===== config.mk =====
export PLATFORM = ihp-sg13g2
export DESIGN_NAME = sipo_deser
export DESIGN_NICKNAME = d
export VERILOG_FILES = /design/src/rtl/sipo_pkg.sv /design/src/rtl/sipo_out_reg.sv /design/src/rtl/sipo_deser.sv
export SDC_FILE = /design/constraint.sdc
export NUM_CORES = 1
export LEC_CHECK = 0
export BUFFER_PORTS_ARGS = -buffer_cell sg13g2_buf_2
export CAP_MARGIN = 25
export CORE_AREA = 20 20 83 86
export CTS_BUF_LIST = sg13g2_buf_8
export CTS_CLUSTER_DIAMETER = 50
export DETAILED_ROUTE_END_ITERATION = 8
export DIE_AREA = 0 0 103 106
export GPL_ROUTABILITY_DRIVEN = 0
export GPL_TIMING_DRIVEN = 0
export SLEW_MARGIN = 20
export SYNTH_ARGS = -nofsm -noshare
export SYNTH_HDL_FRONTEND = slang
export SYNTH_SLANG_ARGS = --single-unit

===== constraint.sdc =====
create_clock -name clk -period 1.6 [get_ports clk]
set_clock_uncertainty 0.1 [all_clocks]
set_input_delay 0.32 -clock clk [delete_from_list [all_inputs] [get_ports clk]]
set_output_delay 0.32 -clock clk [all_outputs]
set_load 0.02 [all_outputs]

===== src/rtl/sipo_pkg.sv =====
// Shared types and helpers for the serial-in/parallel-out deserializer.
// The PAR state exists only when SIPO_DESER_PARITY_EN is defined.
package sipo_pkg;

    localparam int DEFAULT_WIDTH = 4;

`ifdef SIPO_DESER_PARITY_EN
    typedef enum logic [1:0] {IDLE, SHIFT, PAR} state_t;
`else
    typedef enum logic [1:0] {IDLE, SHIFT} state_t;
`endif

    // Even-parity bit: the value that makes the total count of ones even.
    function automatic logic even_parity(input logic [63:0] v);
        return ^v;
    endfunction

endpackage


===== src/rtl/sipo_out_reg.sv =====
// Output holding register for sipo_deser: valid/ready handshake, sticky overrun
// and the parity-error flag that travels with the held word.
module sipo_out_reg
    import sipo_pkg::*;
#(
    parameter int WIDTH = DEFAULT_WIDTH
) (
    input  logic             clk,
    input  logic             reset,
    input  logic             load,
    input  logic [WIDTH-1:0] word,
    input  logic             perr,
    input  logic             out_ready,
    input  logic             ovr_clr,
    output logic [WIDTH-1:0] out,
    output logic             out_valid,
    output logic             overrun,
    output logic             parity_err
);

    logic accept;

    // A completed word is taken if the slot is empty or being drained this cycle.
    assign accept = load && (!out_valid || out_ready);

    always_ff @(posedge clk) begin
        if (reset) begin
            out        <= '0;
            out_valid  <= 1'b0;
            overrun    <= 1'b0;
            parity_err <= 1'b0;
        end else begin
            if (accept) begin
                out        <= word;
                parity_err <= perr;
                out_valid  <= 1'b1;
            end else if (out_ready) begin
                out_valid <= 1'b0;
            end

            if (load && out_valid && !out_ready) begin
                overrun <= 1'b1;
            end else if (ovr_clr) begin
                overrun <= 1'b0;
            end
        end
    end

endmodule


===== src/rtl/sipo_deser.sv =====
// Serial-in/parallel-out deserializer with start-bit framing and a held output.
// Define SIPO_DESER_PARITY_EN to append an even-parity bit after each word.
module sipo_deser
    import sipo_pkg::*;
#(
    parameter int WIDTH     = DEFAULT_WIDTH,
    parameter int MSB_FIRST = 1
) (
    input  logic             clk,
    input  logic             reset,
    input  logic             din,
    input  logic             shift,
    input  logic             start,
    output logic [WIDTH-1:0] out,
    output logic             out_valid,
    input  logic             out_ready,
    output logic             overrun,
    input  logic             ovr_clr,
    output logic             busy,
    output logic             parity_err
);

    localparam int CW = $clog2(WIDTH + 1);

    state_t           state;
    logic [CW-1:0]    cnt;
    logic [WIDTH-1:0] sreg;
    logic [WIDTH-1:0] word_nxt;
    logic [CW-1:0]    bit_pos;
    logic [CW-1:0]    tgt;
    logic             complete;
    logic             perr_nxt;
    logic [WIDTH-1:0] load_word;

    // Bit position of the incoming din; a start always lands at bit 0.
    always_comb begin
        bit_pos  = (start || state == IDLE) ? '0 : cnt;
        tgt      = (MSB_FIRST != 0) ? (CW'(WIDTH - 1) - bit_pos) : bit_pos;
        word_nxt = sreg;
        for (int i = 0; i < WIDTH; i++) begin
            if (CW'(i) == tgt) word_nxt[i] = din;
        end
    end

`ifdef SIPO_DESER_PARITY_EN
    assign complete  = shift && !start && (state == PAR);
    assign load_word = sreg;
    assign perr_nxt  = din ^ even_parity(64'(sreg));
`else
    assign complete  = shift && !start && (state == SHIFT) && (cnt == CW'(WIDTH - 1));
    assign load_word = word_nxt;
    assign perr_nxt  = 1'b0;
`endif

    always_ff @(posedge clk) begin
        if (reset) begin
            state <= IDLE;
            cnt   <= '0;
        end else if (shift) begin
            if (start) begin
                sreg  <= word_nxt;
                cnt   <= CW'(1);
                state <= SHIFT;
            end else begin
                case (state)
                    SHIFT: begin
                        sreg <= word_nxt;
                        if (cnt == CW'(WIDTH - 1)) begin
`ifdef SIPO_DESER_PARITY_EN
                            cnt   <= cnt + CW'(1);
                            state <= PAR;
`else
                            cnt   <= '0;
                            state <= IDLE;
`endif
                        end else begin
                            cnt <= cnt + CW'(1);
                        end
                    end
`ifdef SIPO_DESER_PARITY_EN
                    PAR: begin
                        cnt   <= '0;
                        state <= IDLE;
                    end
`endif
                    default: begin
                        state <= IDLE;
                    end
                endcase
            end
        end
    end

    assign busy = (state != IDLE);

    sipo_out_reg #(
        .WIDTH(WIDTH)
    ) u_out_reg (
        .clk       (clk),
        .reset     (reset),
        .load      (complete),
        .word      (load_word),
        .perr      (perr_nxt),
        .out_ready (out_ready),
        .ovr_clr   (ovr_clr),
        .out       (out),
        .out_valid (out_valid),
        .overrun   (overrun),
        .parity_err(parity_err)
    );

endmodule


==> Word level (Yosys, flattened, before mapping) <==
Index checks and enable logic that the tools add are counted.
{ "classes": {"n_addsub": 2, "eq_ne": 6, "mux": 17, "bitwise": 1, "n_reduce_logical": 20} }
{ "ops": {"columns": ["operator", "count"], "rows": [
  ["$mux W3", 4],
  ["$mux W1", 8],
  ["$mux W4", 2],
  ["$reduce_bool A2 Y1", 4],
  ["$eq A2 B3 Y1 const A", 2],
  ["$logic_and A1 B1 Y1", 6],
  ["$mux W2", 3],
  ["$reduce_and A2 Y1", 2],
  ["$add A3 B1 Y3 const B", 1],
  ["$eq A1 B3 Y1 const A", 1],
  ["$eq A3 B2 Y1 const B", 1],
  ["$logic_not A1 Y1", 3],
  ["$logic_not A3 Y1", 1],
  ["$ne A3 B2 Y1 const B", 1],
  ["$reduce_and A3 Y1", 1],
  ["$sub A2 B3 Y3 const A", 1],
  ["$eq A2 B1 Y1 const B", 1],
  ["$logic_not A2 Y1", 1],
  ["$logic_or A1 B1 Y1", 2],
  ["$not A1 Y1", 1]
]} }
{ "totals": {"reg_bits": 15, "input_bits": 7, "output_inout_bits": 8, "wordCells": 52} }

==> Depth between registers and ports, before layout <==
Gate-level depths: netlist of run 1.
{ "depth": {"word_depth": 8, "depth_mapped": 3} }

==> Cells and area by module <==
A second synthesis of run 1 with hierarchy kept.
{ "unflattened": {"hier_cells": 89, "hier_area_um2": 1520.5} }
{ "modules_own_cells": {"columns": ["mod", "instances", "cells_each", "area_per_inst_um2", "seq_area_each_um2"], "rows": [
  ["sipo_deser", 1, 57, 899.9, 391.9],
  ["sipo_out_reg", 1, 32, 620.5, 342.9]
]} }

==> Worst setup path before layout of run 1 <==
OpenSTA, ideal clock, no wires.
{ "synth_timing": {"path_type": "input -> register", "from": "input port start", "to": "register u_out_reg.out[3]", "setup_time_ns": 0.122, "t_arrival_ns": 0.822, "t_required_ns": 1.378, "slack_ns": 0.556, "path_stages": 3, "path_buffers": 0, "path_cell_list": "nand2b_2 > nor4_2 > mux2_1"} }
{ "synth_between": {"elab_chain_cells": 5, "word_cells_on_any_way": 10, "classes_between": "1 x add/sub; 1 x eq/ne; 2 x mux; 6 x reduce/logical"} }
{ "synth_rtl": {"columns": ["element", "line", "text"], "rows": [
  ["start: declaration", "sipo_deser.sv:13", "input logic start,"],
  ["$logic_or A1 B1 Y1 / $logic_not A1 Y1 (equally long branches)", "sipo_deser.sv:37, sipo_deser.sv:50", null],
  ["$mux W3 / $logic_and A1 B1 Y1 (equally long branches)", "sipo_deser.sv:37, sipo_deser.sv:50", null],
  ["$sub A2 B3 Y3 / $logic_and A1 B1 Y1 (equally long branches)", "sipo_deser.sv:38, sipo_deser.sv:50", null],
  ["$eq A2 B3 Y1 / $logic_and A1 B1 Y1 (equally long branches)", "sipo_deser.sv:41, sipo_deser.sv:50", null],
  ["$mux W1 / $logic_and A1 B1 Y1 (equally long branches)", "sipo_deser.sv:41, sipo_out_reg.sv:24", null],
  ["end signal: assignment", "sipo_out_reg.sv:34", "out <= word;"],
  ["end: declaration", "sipo_out_reg.sv:15", "output logic [WIDTH-1:0] out,"]
]} }
Several ways; a longest one is shown, not always the timed one.
A chain may end at the register's enable or synchronous reset.

==> Worst setup path in the final report of run 1 <==
{ "layout_timing": {"from": "register state[0]", "to": "register u_out_reg.out[3]"} }
{ "layout_between": {"elab_chain_cells": 6, "word_cells_on_any_way": 10, "classes_between": "1 x add/sub; 2 x eq/ne; 2 x mux; 5 x reduce/logical"} }
{ "layout_rtl": {"columns": ["element", "line", "text"], "rows": [
  ["start: declaration", "sipo_deser.sv:25", "state_t state;"],
  ["start signal: assignment", "sipo_deser.sv:57", "state <= IDLE;"],
  ["start signal: assignment", "sipo_deser.sv:63", "state <= SHIFT;"],
  ["start signal: assignment", "sipo_deser.sv:74", "state <= IDLE;"],
  ["$logic_not A2 Y1", "sipo_deser.sv:37", "bit_pos = (start || state == IDLE) ? '0 : cnt;"],
  ["$logic_or A1 B1 Y1", "sipo_deser.sv:37", null],
  ["$mux W3", "sipo_deser.sv:37", null],
  ["$sub A2 B3 Y3", "sipo_deser.sv:38", "tgt = (MSB_FIRST != 0) ? (CW'(WIDTH - 1) - bit_pos) : bit_pos;"],
  ["$eq A2 B3 Y1", "sipo_deser.sv:41", "if (CW'(i) == tgt) word_nxt[i] = din;"],
  ["$mux W1", "sipo_deser.sv:41", null]
]} }
Several ways; a longest one is shown, not always the timed one.

==> results of run 1 <==
==> registers in the layout (all words and copies together) (netlist names) <==
| name | count |
|---|---|
| state | 1 |
| u_out_reg.out_valid | 1 |
| cnt | 3 |
| u_out_reg.out | 4 |
| sreg | 3 |
| u_out_reg.overrun | 1 |
==> tightest hold or removal path, stage by stage, from the launching register on <==
cell and delay, ps:
dfrbpq_1 170, nand2b_1 40, a21oi_1 50
==> final timing paths <==
check                     from                 to  slack (ps)  cells past startpoint
min          u_out_reg.overrun  u_out_reg.overrun         200                      2
max reg2reg           state[0]   u_out_reg.out[3]         500                      4
max                   state[0]   u_out_reg.out[3]         500                      4
min reg2reg  u_out_reg.overrun  u_out_reg.overrun         200                      2
==> kinds of logic after synthesis <==
family / after synthesis / synth area share
mux: 7 / 0.0994
buf+inv: 7 / 0.0327
compound gates: 10 / 0.0781
flops: 13 / 0.499
other cells: 2 / 0.0114
simple gates: 35 / 0.280
==> through the flow <==
step,setup slack (ps),hold WS (ps),area [um^2]
finish,503,201,1570
global route,404,223,1570
CTS,487,206,1570
detailed placement,368,196,1500
global placement,379,194,1480
floorplan,556,179,1360
==> per-layer routing <==
| metal | wire, um | vias up | track usage |
|---|---|---|---|
| Metal1 | - | 314 | - |
| Metal2 | 1180 | 239 | 0.0763 |
| Metal3 | 979 | 2 | 0.0500 |
| Metal4 | 13 | 0 | 0 |
| Metal5 | 0 | - | 0 |
==> power breakdown <==
part           internal (mW)  switching [mW]  total [mW]
clock network          0.140          0.0825       0.223
registers              0.453         0.00583       0.459
logic                 0.0217          0.0280      0.0497
total                  0.615           0.116       0.732
==> cells in the final DEF (no fill, tap or decap), types with 2 or more instances in the layout <==
cell,netlist,routed
dfrbpq_1,13,13
tiehi,1,13
buf_2,0,13
nor2b_1,10,10
mux2_1,7,7
inv_1,5,6
a21oi_1,6,6
buf_1,2,4
nand4_1,4,4
nand2b_1,4,4
and2_1,3,3
nand3_1,3,3
buf_8,0,3
nand2b_2,2,2
nor4_1,2,2
nor3_1,2,2
o21ai_1,2,2
==> area by class of cell <==
| class | instances | area, um^2 | area share |
|---|---|---|---|
| buffer | 2 | 14.5 | 0.00923 |
| clock buffer | 3 | 70.8 | 0.0450 |
| clock inverter | 1 | 5.44 | 0.00346 |
| inverter | 5 | 27.2 | 0.0173 |
| multi-input combinational | 52 | 584 | 0.371 |
| sequential | 13 | 637 | 0.405 |
| tie | 14 | 102 | 0.0646 |
| timing repair buffer | 15 | 132 | 0.0842 |
==> key figures, run 1 <==
CTS
  • # hold bufs at CTS: 0
  • Root buffer cell: buf_8
  • Worst skew pair latency: 130 ps
  • H-Tree Depth: 1
  • Setup Buffers After CTS: 0
  • CTS max path bufs: 2
  • Clk sinks: 13
  • Post-CTS sizing: 0
  • Clock Pin Slew Worst Setup and Hold Paths: 30 ps
  • Total CTS buffers: 3
  • CTS tree: built

Floorplan
  • Die W: 103 um
  • Die ar.: 0.0109 mm^2
  • Std cell rows: 16
  • Core footprint: approximately 0.0038 mm^2
  • Die height: 106 um
  • IO Pins: 15
  • Starting Density: 0.338
  • # Taps: 0

Drt
  • Avg WL per Cell: 20.6 um
  • Post-Route WL: about 2200 um
  • Initial DRC Count: 28
  • DR vias/cell: between 5 and 6
  • DRC Markers: 0
  • First-pass iteration count of the detailed router: 4
  • Final ANT Viol Nets: 0
  • Via count: approximately 560

STA
  • F_max: 912 MHz
  • Final Cycle Share: 0.685
  • Endpoints failing setup: 0
  • Final Max Tran Viols: 0
  • RSZ-0062 raised after global routing: no
  • Setup tns final: 0 ps
  • Max_slew headroom: 0.895
  • Pins over their fanout limit: 0
  • Minimum clock period: about 1100 ps
  • Final hold vios: 0
  • Worst slew pin tran: around 260 ps

Final layout
  • Layout Utilization: 0.417
  • Layout fillers: 248
  • Area Growth Syn to Fin: 23.2%
  • Fraction of layout cells with a size suffix above 1: 0.200
  • Final Non-Filler Cells: 105
  • Antenna cell count: 0
  • NumNets Final: 113

Worst setup path
  • Crit path arrival time: 1010 ps
  • WP data required: approximately 1500 ps
  • Crit Path Max Fanout: 8
  • Setup CP Type: flip-flop to flip-flop
  • Critical path buffer and inverter count: 1
  • Crit path capture type: flip-flop
  • CP cell instances: buf_1, nand2b_2, nor4_2, mux2_1
  • CP Launch Type: flip-flop
  • Slowest stage cell on the critical path: nor4_2
  • CP delay by family, top: simple AND/OR/NAND/NOR gates
  • CP peak stage delay: 230 ps

Synth
  • Main flop type after synthesis: dfrbpq_1
  • Cell taking the most area after synthesis: dfrbpq_1
  • #FFs+latches synth: 13
  • Count of cell types in the netlist: 23
  • Sequential area share after synthesis: 0.499
  • Most numerous cell in the Yosys netlist: dfrbpq_1
  • Synth Cell Area: 0.00128 mm^2
  • Synth area leaders: dfrbpq_1 50%, mux2_1 9.9%, nor2b_1 7.1%
  • Synthesized area per cell: 17.3 um^2
  • Cells after Synth: 74
  • Yosys warns: 1
  • Area share of the largest cell type after synthesis: 0.499
  • Top cells by count, synth: 13 x dfrbpq_1, 10 x nor2b_1, 7 x mux2_1

Power
  • Leak: 142 nW
  • Cell Pwr Density: ~470 mW/mm^2
  • Worst VDD drop: between 3000 and 4000 uV
  • Power Total: 0.732 mW

Run
  • Max Cap Viol: 0

Hold path
  • Hold crit path type: flip-flop to flip-flop

GRT
  • Remaining Overflow, GRT: 0
  • First-pass GRT wire length: 3520 um
  • Total GRT Usage: 0.0306
  • Vias in the first global route: 570
  • Initial antenna violation count: 0
  • Pin count of the biggest net entering global routing: 9

Placed design
  • Detail Placement HPWL: between 1500 and 2000 um
  • Port bufs: 13
  • Placed cell count: 101

Run status
  • Status: completed
No activity file was read; power rests on OpenSTA's default activity.
==> run 2: changes to the inputs <==
- clock period: 1.6 -> 1.05 ns (I/O delays scaled with it)
==> run 2 against run 1 <==
Effect of this change: worst setup slack got worse by 430 ps; largest power group unchanged; critical path type unchanged; sequential share of layout area decreased by 0.69 points; critical endpoint unchanged; via count increased by 1.6%; total power increased by 53%; sequential power increased by 53%; critical path depth increased by 1; largest cell class unchanged; fmax increased by 12%.
==> key figures, run 2 (synthesis results as in run 1) <==
STA
  • Setup ws final: 70.5 ps (-433 ps)
  • Worst slew pin tran: 185 ps (-78.6 ps)
  • Final hold slack: 183 ps (-18.3 ps)
  • Pins over their fanout limit: 0 (unchanged)
  • F_max: 1020 MHz (+12%)
  • Final Cycle Share: 0.933 (+0.247)
  • Endpoints failing setup: 0 (unchanged)
  • Final Max Tran Viols: 0 (unchanged)
  • Final hold vios: 0 (unchanged)
  • Max_slew headroom: 0.926 (+0.0314)
  • RSZ-0062 raised after global routing: no
  • Minimum clock period: 980 ps (-117 ps)

CTS
  • Clock Pin Slew Worst Setup and Hold Paths: 30 ps (about the same)
  • Root buffer cell: buf_8
  • H-Tree Depth: 1 (unchanged)
  • Total CTS buffers: 3 (unchanged)
  • # hold bufs at CTS: 0 (unchanged)
  • CTS max path bufs: 2 (unchanged)
  • Clk sinks: 13 (unchanged)
  • CTS tree: built
  • Worst skew pair latency: 130 ps (about the same)

Worst setup path
  • CP delay by family, top: buffers and inverters
  • Crit path arrival time: 890 ps (-120 ps)
  • Setup CP Type: flip-flop to flip-flop
  • Crit path capture type: flip-flop
  • CP cell instances: buf_8, nand2b_2, nor4_2, buf_2, mux2_1
  • Critical path buffer and inverter count: 2 (+1)
  • Slowest stage cell on the critical path: dfrbpq_2
  • WP data required: 960 ps (-550 ps)
  • CP Launch Type: flip-flop
  • Crit Path Max Fanout: 8 (unchanged)
  • CP peak stage delay: 190 ps (-40 ps)

Drt
  • First-pass iteration count of the detailed router: 3 (-1)
  • DRC Markers: 0 (unchanged)
  • Post-Route WL: 2190 um (+0.92%)
  • DR vias/cell: 5.32 (+0.66%)
  • Via count: 564 (+1.6%)
  • Initial DRC Count: 16 (-43%)
  • Final ANT Viol Nets: 0 (unchanged)
  • Avg WL per Cell: 20.6 um (about the same)

Final layout
  • Area Growth Syn to Fin: 26.0%
  • Fraction of layout cells with a size suffix above 1: 0.245 (+0.0453)
  • Max reg flops: 4 (unchanged)
  • Antenna cell count: 0 (unchanged)
  • Most common cell after layout, fill and taps aside: buf_2
  • Biggest regs: u_out_reg.out (4), cnt (3), sreg (3)
  • Layout Utilization: 0.426 (+0.00961)
  • NumNets Final: 114 (+0.88%)
  • Post-route cell area: 0.00161 mm^2 (+2.3%)
  • Largest Register: u_out_reg.out
  • Most frequent cells in the layout: 14 x buf_2, 13 x tiehi, 11 x dfrbpq_1, 10 x nor2b_1, 7 x mux2_1

GRT
  • Remaining Overflow, GRT: 0 (unchanged)
  • Initial antenna violation count: 0 (unchanged)
  • Pin count of the biggest net entering global routing: 9 (unchanged)
  • Vias in the first global route: 575 (+0.88%)
  • First-pass GRT wire length: 3590 um (+1.8%)
  • Total GRT Usage: 0.0311 (+0.000482)

Hold path
  • Hold crit path type: input port to flip-flop

Placed design
  • DP Worst Slack: -72.4 ps (-440 ps)
  • Detail Placement HPWL: 1760 um (unchanged)
  • Placed cell area: 0.00150 mm^2 (unchanged)
  • Port bufs: 13 (unchanged)

Floorplan
  • Die height: 106 um (unchanged)
  • Core footprint: 0.00377 mm^2 (unchanged)
  • Die ar.: 0.0109 mm^2 (unchanged)
  • Starting Density: 0.338 (unchanged)
  • # Taps: 0 (unchanged)
  • Die W: 103 um (unchanged)
  • IO Pins: 15 (unchanged)
  • Std cell rows: 16 (unchanged)

Power
  • Cell Pwr Density: 696 mW/mm^2 (+50%)
  • Leak: 140 nW (-1.4%)
  • Worst VDD drop: 2440 uV (-27%)

Run
  • Max Cap Viol: 0 (unchanged)

Run status
  • Status: completed
==> run 2: cell types whose count changed in the layout (fill, tap and decap cells not counted) <==
cell and delta:
nor3_2 +1, dfrbpq_2 +2, buf_8 +1, dfrbpq_1 -2
buf_2 +1, buf_1 -1, nor3_1 -1
==> run 2: what timing repair did <==
action                                  CTS  global route
setup buffers                             1             0
endpoints found under the setup margin    5             6
pin swaps                                 1             0
resized for setup                         1             5
==> run 2: per-stage QoR <==
stage,TNS (ps),instances,power (mW)
floorplan,0,86,0.753
global placement,-238,99,0.776
detailed placement,-291,101,0.782
CTS,0,106,1.13
global route,0,106,1.16
finish,0,106,1.12
==> run 2: area by class of cell <==
type | count | area (um^2)
flip-flops and latches | 13 | 640
clock buffers | 3 | 70.8
multi-input cells | 52 | 591
plain buffers | 2 | 14.5
inverters | 5 | 27.2
tie cells | 14 | 102
clock inverters | 1 | 5.44
repair buffers | 16 | 158
fillers | 249 | 2160
==> run 2: worst register-to-register path, stage delays in order (launching register included) <==
cell and delay, ps:
dfrbpq_2 190, buf_8 80, nand2b_2 60, nor4_2 130, buf_2 130, mux2_1 160
==> run 2: power by group <==
part	switching, mW	internal [mW]
clock network	0.124	0.214
registers	0.00994	0.693
logic	0.0424	0.0373
==> run 2: layer usage <==
metal	GRT usage	wire (um)	vias to the layer above
Metal2	0.0782	1190	244
Metal3	0.0504	975	4
Metal1	-	-	316
Metal4	0	17	0
Metal5	0	0	-
==> run 2: final timing paths <==
path	from	to	slack [ps]	cells after the start
min	ovr_clr	u_out_reg.overrun	180	3
max reg2reg	state[0]	u_out_reg.out[3]	70	5
min reg2reg	u_out_reg.overrun	u_out_reg.overrun	200	2
max	state[0]	u_out_reg.out[3]	70	5
==> run 3: changes to the inputs <==
- BUFFER_PORTS_ARGS: -buffer_cell sg13g2_buf_2 -> unset
- DONT_BUFFER_PORTS: unset -> 1
==> run 3 against run 2 <==
Effect of this change: critical path depth decreased by 1; total power down 2.1%; cell area is 8.2% lower; fmax is 1.9% lower; via count shrank 6.2%; flip-flop and latch count did not move; sequential power barely moved; critical endpoint unchanged; largest cell class unchanged; largest power group unchanged; highest routed layer unchanged.
==> key figures, run 3 (synthesis results as in run 1) <==
Worst setup path
  • CP Launch Type: flip-flop
  • Stages on worst setup path: 4 (-1)
  • CP cell instances: nand2b_2, nor4_2, buf_2, mux2_1
  • R2R cell count: 4 (-1)
  • WP data required: 960 ps (about the same)
  • Crit Path Max Fanout: 7 (-1)
  • Crit path arrival time: 910 ps (+20 ps)
  • Setup CP Type: flip-flop to flip-flop
  • Critical path buffer and inverter count: 1 (-1)
  • CP peak stage delay: 250 ps (+60 ps)
  • Slowest stage cell on the critical path: dfrbpq_2
  • Crit path capture type: flip-flop
  • CP delay by family, top: flip-flops

CTS
  • Total CTS buffers: 3 (unchanged)
  • # hold bufs at CTS: 0 (unchanged)
  • Root buffer cell: buf_8
  • Worst skew pair latency: 130 ps (about the same)
  • H-Tree Depth: 1 (unchanged)
  • Clock Pin Slew Worst Setup and Hold Paths: 30 ps (about the same)
  • CTS tree: built
  • CTS max path bufs: 2 (unchanged)
  • Clk sinks: 13 (unchanged)

STA
  • Minimum clock period: 998 ps (+18.6 ps)
  • Pins over their fanout limit: 0 (unchanged)
  • Final hold vios: 0 (unchanged)
  • Endpoints failing setup: 0 (unchanged)
  • RSZ-0062 raised after global routing: no
  • Final Max Tran Viols: 0 (unchanged)
  • Worst slew pin tran: 190 ps (+4.64 ps)
  • Setup tns final: 0 ps (unchanged)
  • Max_slew headroom: 0.924 (-0.00185)
  • F_max: 1000 MHz (-1.9%)
  • Final Cycle Share: 0.951 (+0.0177)

Final layout
  • Largest Register: u_out_reg.out
  • Biggest regs: u_out_reg.out (4), cnt (3), sreg (3)
  • Final Non-Filler Cells: 94 (-11%)
  • Fraction of layout cells with a size suffix above 1: 0.117 (-0.128)
  • Antenna cell count: 0 (unchanged)
  • Most frequent cells in the layout: 13 x tiehi, 12 x dfrbpq_1, 9 x nor2b_1, 7 x mux2_1
  • Area Growth Syn to Fin: 15.6%
  • NumNets Final: 102 (-11%)
  • Max reg flops: 4 (unchanged)
  • Most common cell after layout, fill and taps aside: tiehi

Run status
  • Status: completed

Floorplan
  • Std cell rows: 16 (unchanged)
  • Starting Density: 0.338 (unchanged)
  • IO Pins: 15 (unchanged)
  • # Taps: 0 (unchanged)
  • Die W: 103 um (unchanged)
  • Die height: 106 um (unchanged)
  • Die ar.: 0.0109 mm^2 (unchanged)
  • Core footprint: 0.00377 mm^2 (unchanged)

Drt
  • Via count: 529 (-6.2%)
  • Avg WL per Cell: 22.0 um (+6.7%)
  • Post-Route WL: 2070 um (-5.4%)
  • Final ANT Viol Nets: 0 (unchanged)
  • First-pass iteration count of the detailed router: 4 (+1)
  • Metal3 wire length: 967 um (-0.82%)
  • DRC Markers: 0 (unchanged)
  • Initial DRC Count: 33 (+17)
  • Metal4 wire length: 5 um (-71%)
  • DR vias/cell: 5.63 (+5.8%)
  • Detailed-routing wirelength on Metal2: 1100 um (-8.2%)

GRT
  • Total GRT Usage: 0.0290 (-0.00212)
  • Initial antenna violation count: 0 (unchanged)
  • First-pass GRT wire length: 3380 um (-5.6%)
  • Remaining Overflow, GRT: 0 (unchanged)
  • Vias in the first global route: 552 (-4.0%)
  • Pin count of the biggest net entering global routing: 10 (+1)

Hold path
  • Hold crit path type: input port to flip-flop
  • Hold path cells: 2 (-1)

Power
  • Cell Pwr Density: 742 mW/mm^2 (+6.6%)
  • Leak: 148 nW (+6.2%)
  • Power Total: 1.10 mW (-2.1%)
  • Worst VDD drop: 5300 uV (+120%)

Run
  • Max Cap Viol: 0 (unchanged)

Placed design
  • Placed cell count: 87 (-14%)
  • Port bufs: 0 (-13)
  • Detail Placement HPWL: 1670 um (-5.3%)
-- run 3: cell count changes in the layout (fill, tap and decap cells not counted), sizes merged --
cell,before,now
buf,21,9
-- run 3: report_power, final --
group          switching [mW]  total, mW  internal [mW]
logic                  0.0295     0.0570         0.0274
registers              0.0125      0.705          0.692
clock network           0.121      0.335          0.214
-- run 3: final timing paths --
| path | from | to | slack, ps |
|---|---|---|---|
| worst max-delay path | state[0] | u_out_reg.out[3] | 50 |
| worst min-delay path | start | state[0] | 100 |
| worst max register to register | state[0] | u_out_reg.out[3] | 50 |
| worst min register to register | cnt[2] | cnt[2] | 210 |
-- run 3: layer usage --
layer | global-route usage | share of wire
Metal5 | 0 | 0
Metal4 | 0 | 0.0024
Metal3 | 0.0523 | 0.47
Metal2 | 0.0653 | 0.53
-- run 3: through the flow --
| stage | hold WS, ps | setup slack (ps) | util | area, um^2 |
|---|---|---|---|---|
| floorplan | 179 | 45.8 | - | 1360 |
| global placement | 204 | -67.5 | 0.362 | 1360 |
| detailed placement | 204 | -87.2 | 0.363 | 1370 |
| CTS | 95.3 | 18.5 | 0.387 | 1460 |
| global route | 99.3 | 2.06 | 0.391 | 1480 |
| finish | 97.9 | 51.9 | 0.391 | 1480 |
-- run 3: repair_timing --
action | CTS | global route
gates resized for setup | 1 | 1
setup buffers | 1 | 2
endpoints found under the setup margin | 6 | 5
cloned | 0 | 0
pin swaps | 1 | 0
-- run 3: cell type report --
cell class | instances | area, um^2
Inverter | 5 | 27.2
Multi-Input combinational cell | 52 | 588
Timing Repair Buffer | 4 | 30.8
Fill cell | 237 | 2300
Clock buffer | 3 | 70.8
Clock inverter | 1 | 5.44
Tie cell | 14 | 102
Buffer | 2 | 14.5
Sequential cell | 13 | 639
